## config.mk

```make
export PLATFORM = ihp-sg13g2
export DESIGN_NAME = alu_seq_flat
export DESIGN_NICKNAME = d
export VERILOG_FILES = /design/src/rtl/alu_seq_if.sv /design/src/rtl/alu_seq.sv /design/src/flat_wrapper.sv
export SDC_FILE = /design/constraint.sdc
export NUM_CORES = 1
export LEC_CHECK = 0
export BUFFER_PORTS_ARGS = -buffer_cell sg13g2_buf_2
export CORE_UTILIZATION = 23
export DETAILED_ROUTE_END_ITERATION = 10
export GPL_ROUTABILITY_DRIVEN = 0
export PLACE_DENSITY = 0.42
export SLEW_MARGIN = 10
export SYNTH_ARGS = -nofsm -noshare
export SYNTH_HDL_FRONTEND = slang
export SYNTH_SLANG_ARGS = --single-unit
```

## constraint.sdc

```tcl
create_clock -name clk -period 1.11 [get_ports clk]
set_input_delay 0.111 -clock clk [delete_from_list [all_inputs] [get_ports clk]]
set_output_delay 0.111 -clock clk [all_outputs]
set_load 0.1 [all_outputs]
```

## src/rtl/alu_seq_if.sv

```systemverilog
// Command/response and downstream ALU8 signals of alu_seq.
// out_zero exists only when ALU_SEQ_ZFLAG_EN is defined.
interface alu_seq_if;
    logic       in_valid;
    logic       in_ready;
    logic [3:0] in_cmd;
    logic [7:0] in_data;
    logic [2:0] alu_mode;
    logic [7:0] alu_a;
    logic [7:0] alu_b;
    logic [7:0] alu_x;
    logic       out_valid;
    logic       out_ready;
    logic [7:0] out_data;
    logic       out_err;
`ifdef ALU_SEQ_ZFLAG_EN
    logic       out_zero;

    modport slave (
        input  in_valid, in_cmd, in_data, alu_x, out_ready,
        output in_ready, alu_mode, alu_a, alu_b, out_valid, out_data, out_err, out_zero
    );

    modport master (
        output in_valid, in_cmd, in_data, alu_x, out_ready,
        input  in_ready, alu_mode, alu_a, alu_b, out_valid, out_data, out_err, out_zero
    );
`else
    modport slave (
        input  in_valid, in_cmd, in_data, alu_x, out_ready,
        output in_ready, alu_mode, alu_a, alu_b, out_valid, out_data, out_err
    );

    modport master (
        output in_valid, in_cmd, in_data, alu_x, out_ready,
        input  in_ready, alu_mode, alu_a, alu_b, out_valid, out_data, out_err
    );
`endif
endinterface

```

## src/rtl/alu_seq.sv

```systemverilog
// Sequencer wrapping an external combinational ALU8 around an 8-bit accumulator.
// Optional zero flag output enabled by macro ALU_SEQ_ZFLAG_EN.
module alu_seq #(
    parameter logic [7:0] ACC_INIT = 8'h00
) (
    input logic       clk,
    input logic       rst,
    alu_seq_if.slave  bus
);

    typedef enum logic [1:0] {StIdle, StExec, StDone} state_e;

    state_e     state_q, state_d;
    logic [3:0] cmd_q;
    logic [7:0] opnd_q;
    logic [7:0] acc_q, acc_d;
    logic       err_q, err_d;
    logic       capture;
    logic       update;
    logic       mode_legal;

    assign mode_legal = (cmd_q[2:0] <= 3'd4);

    always_ff @(posedge clk or posedge rst) begin
        if (rst) begin
            state_q <= StIdle;
        end else begin
            state_q <= state_d;
        end
    end

    always_comb begin
        state_d = state_q;
        capture = 1'b0;
        update  = 1'b0;
        unique case (state_q)
            StIdle: begin
                if (bus.in_valid) begin
                    capture = 1'b1;
                    state_d = StExec;
                end
            end
            StExec: begin
                update  = 1'b1;
                state_d = StDone;
            end
            StDone: begin
                if (bus.out_ready) begin
                    state_d = StIdle;
                end
            end
            default: state_d = StIdle;
        endcase
    end

    // LOAD bypasses the ALU; an illegal mode leaves the accumulator untouched.
    always_comb begin
        acc_d = acc_q;
        err_d = 1'b0;
        if (cmd_q[3]) begin
            acc_d = opnd_q;
        end else if (mode_legal) begin
            acc_d = bus.alu_x;
        end else begin
            err_d = 1'b1;
        end
    end

    always_ff @(posedge clk or posedge rst) begin
        if (rst) begin
            cmd_q  <= 4'h0;
            opnd_q <= 8'h00;
            acc_q  <= ACC_INIT;
            err_q  <= 1'b0;
        end else begin
            if (capture) begin
                cmd_q  <= bus.in_cmd;
                opnd_q <= bus.in_data;
            end
            if (update) begin
                acc_q <= acc_d;
                err_q <= err_d;
            end
        end
    end

    assign bus.in_ready  = (state_q == StIdle);
    assign bus.out_valid = (state_q == StDone);
    assign bus.out_data  = acc_q;
    assign bus.out_err   = err_q;
    assign bus.alu_mode  = cmd_q[2:0];
    assign bus.alu_a     = acc_q;
    assign bus.alu_b     = opnd_q;

`ifdef ALU_SEQ_ZFLAG_EN
    assign bus.out_zero = (acc_q == 8'h00);
`endif

endmodule

```

## src/flat_wrapper.sv

```systemverilog
// flat-port wrapper written by rule: the top's interface ports become plain ports
module alu_seq_flat 
#(
    parameter logic [7:0] ACC_INIT = 8'h00
)
  (clk, rst, bus_in_valid, bus_in_cmd, bus_in_data, bus_alu_x, bus_out_ready, bus_in_ready, bus_alu_mode, bus_alu_a, bus_alu_b, bus_out_valid, bus_out_data, bus_out_err);
  alu_seq_if bus_i ();
  input logic clk;
  input logic rst;
  input wire logic [$bits(bus_i.in_valid)-1:0] bus_in_valid;
  input wire logic [$bits(bus_i.in_cmd)-1:0] bus_in_cmd;
  input wire logic [$bits(bus_i.in_data)-1:0] bus_in_data;
  input wire logic [$bits(bus_i.alu_x)-1:0] bus_alu_x;
  input wire logic [$bits(bus_i.out_ready)-1:0] bus_out_ready;
  output wire logic [$bits(bus_i.in_ready)-1:0] bus_in_ready;
  output wire logic [$bits(bus_i.alu_mode)-1:0] bus_alu_mode;
  output wire logic [$bits(bus_i.alu_a)-1:0] bus_alu_a;
  output wire logic [$bits(bus_i.alu_b)-1:0] bus_alu_b;
  output wire logic [$bits(bus_i.out_valid)-1:0] bus_out_valid;
  output wire logic [$bits(bus_i.out_data)-1:0] bus_out_data;
  output wire logic [$bits(bus_i.out_err)-1:0] bus_out_err;
  assign bus_i.in_valid = bus_in_valid;
  assign bus_i.in_cmd = bus_in_cmd;
  assign bus_i.in_data = bus_in_data;
  assign bus_i.alu_x = bus_alu_x;
  assign bus_i.out_ready = bus_out_ready;
  assign bus_in_ready = bus_i.in_ready;
  assign bus_alu_mode = bus_i.alu_mode;
  assign bus_alu_a = bus_i.alu_a;
  assign bus_alu_b = bus_i.alu_b;
  assign bus_out_valid = bus_i.out_valid;
  assign bus_out_data = bus_i.out_data;
  assign bus_out_err = bus_i.out_err;
  alu_seq #(.ACC_INIT(ACC_INIT)) u_core (.clk(clk), .rst(rst), .bus(bus_i));
endmodule
```

* Word level (Yosys, flattened, before mapping)
Index checks and enable logic that the tools add are counted.
** Word-level totals
- Bits in registers :: 23
- Input port bits :: 24
- Output and inout bits :: 30
- Word-level logic and storage cells :: 24
** Operators by class
- $lt $le $gt $ge :: 1
- Equality and inequality tests :: 4
- Muxes and demuxes :: 10
- Reductions and logical operators :: 4
** Operators with widths (count)
- $mux W8 :: 2
- $pmux W2 S3 :: 1
- $mux W1 :: 5
- $mux W2 :: 2
- $ne A2 B2 Y1 const B :: 2
- $reduce_and A2 Y1 :: 2
- $le A3 B3 Y1 const B :: 1
- $eq A2 B1 Y1 const B :: 1
- $eq A2 B2 Y1 const B :: 1
- $logic_not A2 Y1 :: 1
- $reduce_bool A2 Y1 :: 1

* Depth between registers and ports, before layout
- Depth in word-level cells :: 3
- Gate-level depth with buffers :: 5
- Mapped depth without buffers :: 3

* Worst setup path after synthesis
Ideal clock, no wire load.
- Kind :: reg-to-reg
- From :: register u_core.state_q[1]
- To :: register u_core.state_q[1]
- Library setup time :: 0.122 ns
- Arrival :: 1.060 ns
- Required time :: 0.988 ns
- Path slack :: -0.072 ns
- Stages on the path, launching flop included :: 4
- Buffers on the path :: 0
- Period minus slack after synthesis :: 1.182 ns
- Path through :: dfrbpq_1 -> nor2b_1 -> nand2b_1 -> nand2_1
** Between the ends
- Cells in the longest elaborated chain, start to end :: 3
- Elaborated cells between the ends (all ways) :: 7
- Classes of those cells :: eq/ne: 4; mux: 1; reduce/logical: 2
** RTL lines
- start: declaration :: line alu_seq.sv:13 : state_e state_q, state_d;
- start signal: assignment :: line alu_seq.sv:26 : state_q <= StIdle;
- start signal: assignment :: line alu_seq.sv:28 : state_q <= state_d;
- $eq A2 B2 Y1 (*)
- via bus_out_valid :: line flat_wrapper.sv:19 : output wire logic [$bits(bus_i.out_valid)-1:0] bus_out_valid;
- $ne A2 B2 Y1 (no source line)
- $reduce_and A2 Y1 (no source line)
Mark *: on every way through the listed nets, which the timed path passes. The rest lies on a longest branch.
A chain may end at the register's enable or synchronous reset.

* Final worst setup path
- From :: register u_core.cmd_q[3]
- To :: register u_core.acc_q[1], in the netlist u_core.bus.alu_a[1]
** Between the ends
- Cells in the longest elaborated chain, start to end :: 2
- Elaborated cells between the ends (all ways) :: 3
- Classes of those cells :: mux: 1; reduce/logical: 2
** RTL lines
- start: declaration :: line alu_seq.sv:14 : logic [3:0] cmd_q;
- start signal: assignment :: line alu_seq.sv:77 : cmd_q <= bus.in_cmd;
- $reduce_bool A2 Y1 (no source line)
- $reduce_and A2 Y1 (no source line)
- end signal: assignment :: line alu_seq.sv:73 : acc_q <= ACC_INIT;
- end signal: assignment :: line alu_seq.sv:81 : acc_q <= acc_d;
- end: declaration :: line alu_seq.sv:16 : logic [7:0] acc_q, acc_d;
Several ways; a longest one is shown, not always the timed one.

==> impl_results.md <==
* Run status: completed
* Die area at 0.0159 mm²
* Max Cap Viol at 0
* CTS tree: done
* WP buf/inv at 1
* Routed wire per std cell at 30.1 µm
* Sequential area share after synthesis at 59.3%
* Resize count post-CTS at 0
* Max-slew violations at 0
* Vias per cell at 5.28
* Total design power at 5.25 mW
* Critical Path Fanout Max at 7
* Die height at 126 µm
* Number of synthesis warnings at 1
* Max_slew headroom at 91.1%
* Post-route ant nets at 0
* Initial DRT Pass Iterations at 3
* Final setup fails at 0
* Top cell by count, worst path: mux2_1
* Initial antenna violation count at 0
* Setup crit end kind: flip-flop
* Nets at 154
* Post-synthesis cell count at 78
* CP Launch Type: flip-flop
* Post-synthesis area per instance at 24.4 µm²
* Slew @ Worst Pin at 0.223 ns
* Commonest non-fill, non-tap cells in the layout: buf_2, mux2_1, dfrbpq_1, buf_4
* Vias in the first global route at 804
* DP HPWL at 3300 µm
* CP Data Required Time at 1.18 ns
* Clk_skew at 0.00432 ns
* CP arrival at 0.97 ns
* Crit Path Class: flip-flop to flip-flop
* Filler instances at 528
* Prevailing post-synth register cell: dfrbpq_1
* Row count at 23
* Core area at 0.00785 mm²
* Final hold vios at 0
* Min cycle time layout at 0.896 ns
* Netlist Area Pre-Place at 0.00190 mm²
* Initial Util at 24.2%
* Clock latency on the worst-skew pair at 0.19 ns
* # diodes at 0
* Critical Path Max Stage Delay at 0.23 ns
* Hold buffer count at cts at 0
* Slowest-stage cell, CP: buf_1
* Fmax at 1.12 GHz
* Worst-path clk slew at 0.04 ns
* Number of setup buffers added after CTS at 0
* Commonest non-fill, non-tap cell in the layout: buf_2
* Total Routing Usage GR at 3.62%
* Number of DRC markers in iteration 0 at 20
* Setup tns final at 0 ns
* P&R area growth vs syn at 25.5%
* Worst hold path type: primary input to flip-flop
* RSZ-0062 raised after global routing: no
* Post-synth cell types at 16
* CTS max path bufs at 2
* # DRC at 0
* H-tree depth at 2
* Leakage power at 354 nW
* I/O Buffers at 53
* #FFs+latches synth at 23
* DRT Wirelength at 3880 µm
* # clock sinks at 23
* I/O Pins at 54
* Syn nets at 102
* Via count at 681
* Power Dens Cells at 2200 mW/mm²
* Worst-path cell chain: buf_1, mux2_1, mux2_1
* CP top delay family: multiplexers
* Pin count of the biggest net entering global routing at 9
* Layout cell share with drive strength beyond 1 at 51.2%
* TritonCTS Buffers at 5
* Die span in x at 126 µm
* Global route total overflow at 0
* Max-fanout violation count at 0
* IR drop worst, VDD at 6.77 mV
* Root Driver: buf_4
* Period utilization at 80.7%
* First-pass GRT wire length at 5860 µm
* N_taps at 0
* Hold_ws at 0.110 ns
==> layout make-up <==
class / count / area, µm² / share of cell area, %
flip-flops and latches: 23 / 1130 / 47.2
multi-input cells: 39 / 626 / 26.2
repair buffers: 59 / 544 / 22.8
clock buffers: 5 / 72.6 / 3.04
inverters: 2 / 10.9 / 0.456
clock inverters: 1 / 5.44 / 0.228
==> cells in the mapped netlist (2+ instances only) <==
| cell type | number | area [µm²] |
|---|---|---|
| inv_1 | 2 | 10.9 |
| buf_8 | 2 | 47.2 |
| mux2_1 | 28 | 508 |
| buf_1 | 11 | 79.8 |
| dfrbpq_1 | 23 | 1130 |
| nand2b_1 | 2 | 18.1 |
==> path summary, 6_finish.rpt <==
kind                                       end  cells after the start  slack (ns)                start
setup / recovery           u_core.bus.alu_a[1]                      3        0.21      u_core.cmd_q[3]
hold / removal             u_core.bus.alu_b[4]                      2        0.11       bus_in_data[4]
setup reg to reg           u_core.bus.alu_a[1]                      3        0.21      u_core.cmd_q[3]
hold reg to reg            u_core.bus.alu_b[4]                      1        0.33  u_core.bus.alu_b[4]
max in group asynchronous    u_core.state_q[0]                      3        0.57                  rst
min in group asynchronous  u_core.bus.alu_b[0]                      2        0.28                  rst
==> report_power, final <==
group	internal (mW)	switching, mW
registers	1.69	0.195
logic	0.794	2.23
clock network	0.169	0.169
==> stage by stage <==
stage                     cell area [µm²]  util [%]  std cells  setup slack, ns
final                                2390      30.4        129            0.214
after floorplan                      1910         -         78          0.00654
after global placement               2310      29.4        123            0.186
after detailed placement             2310      29.4        123            0.194
after global routing                 2390      30.4        129            0.139
after CTS                            2390      30.4        129            0.182
==> routing by layer <==
metal	track usage, %	wire, µm	part of all wire, %
Metal5	0	0	0
Metal4	0	0	0
Metal3	5.56	1610	41
Metal2	9.37	2270	59
==> cells by family (layout without fill, tap and decap cells) <==
group                  Yosys count  count (layout)  share of synthesized area, %
muxes                           28              28                          26.7
DFF                             23              23                          59.3
buffers and inverters           16              67                          8.02
and+or+nand+nor                 10              10                          5.34
AOI/OAI and AO/OA                1               1                         0.668
==> registers in the layout, summed over array words and instances (netlist names) <==
signal and cells:
u_core.bus.alu_a 8, u_core.bus.alu_b 8, u_core.cmd_q 4, u_core.state_q 2, u_core.bus.out_err 1
(Power assumes the default switching activity.)
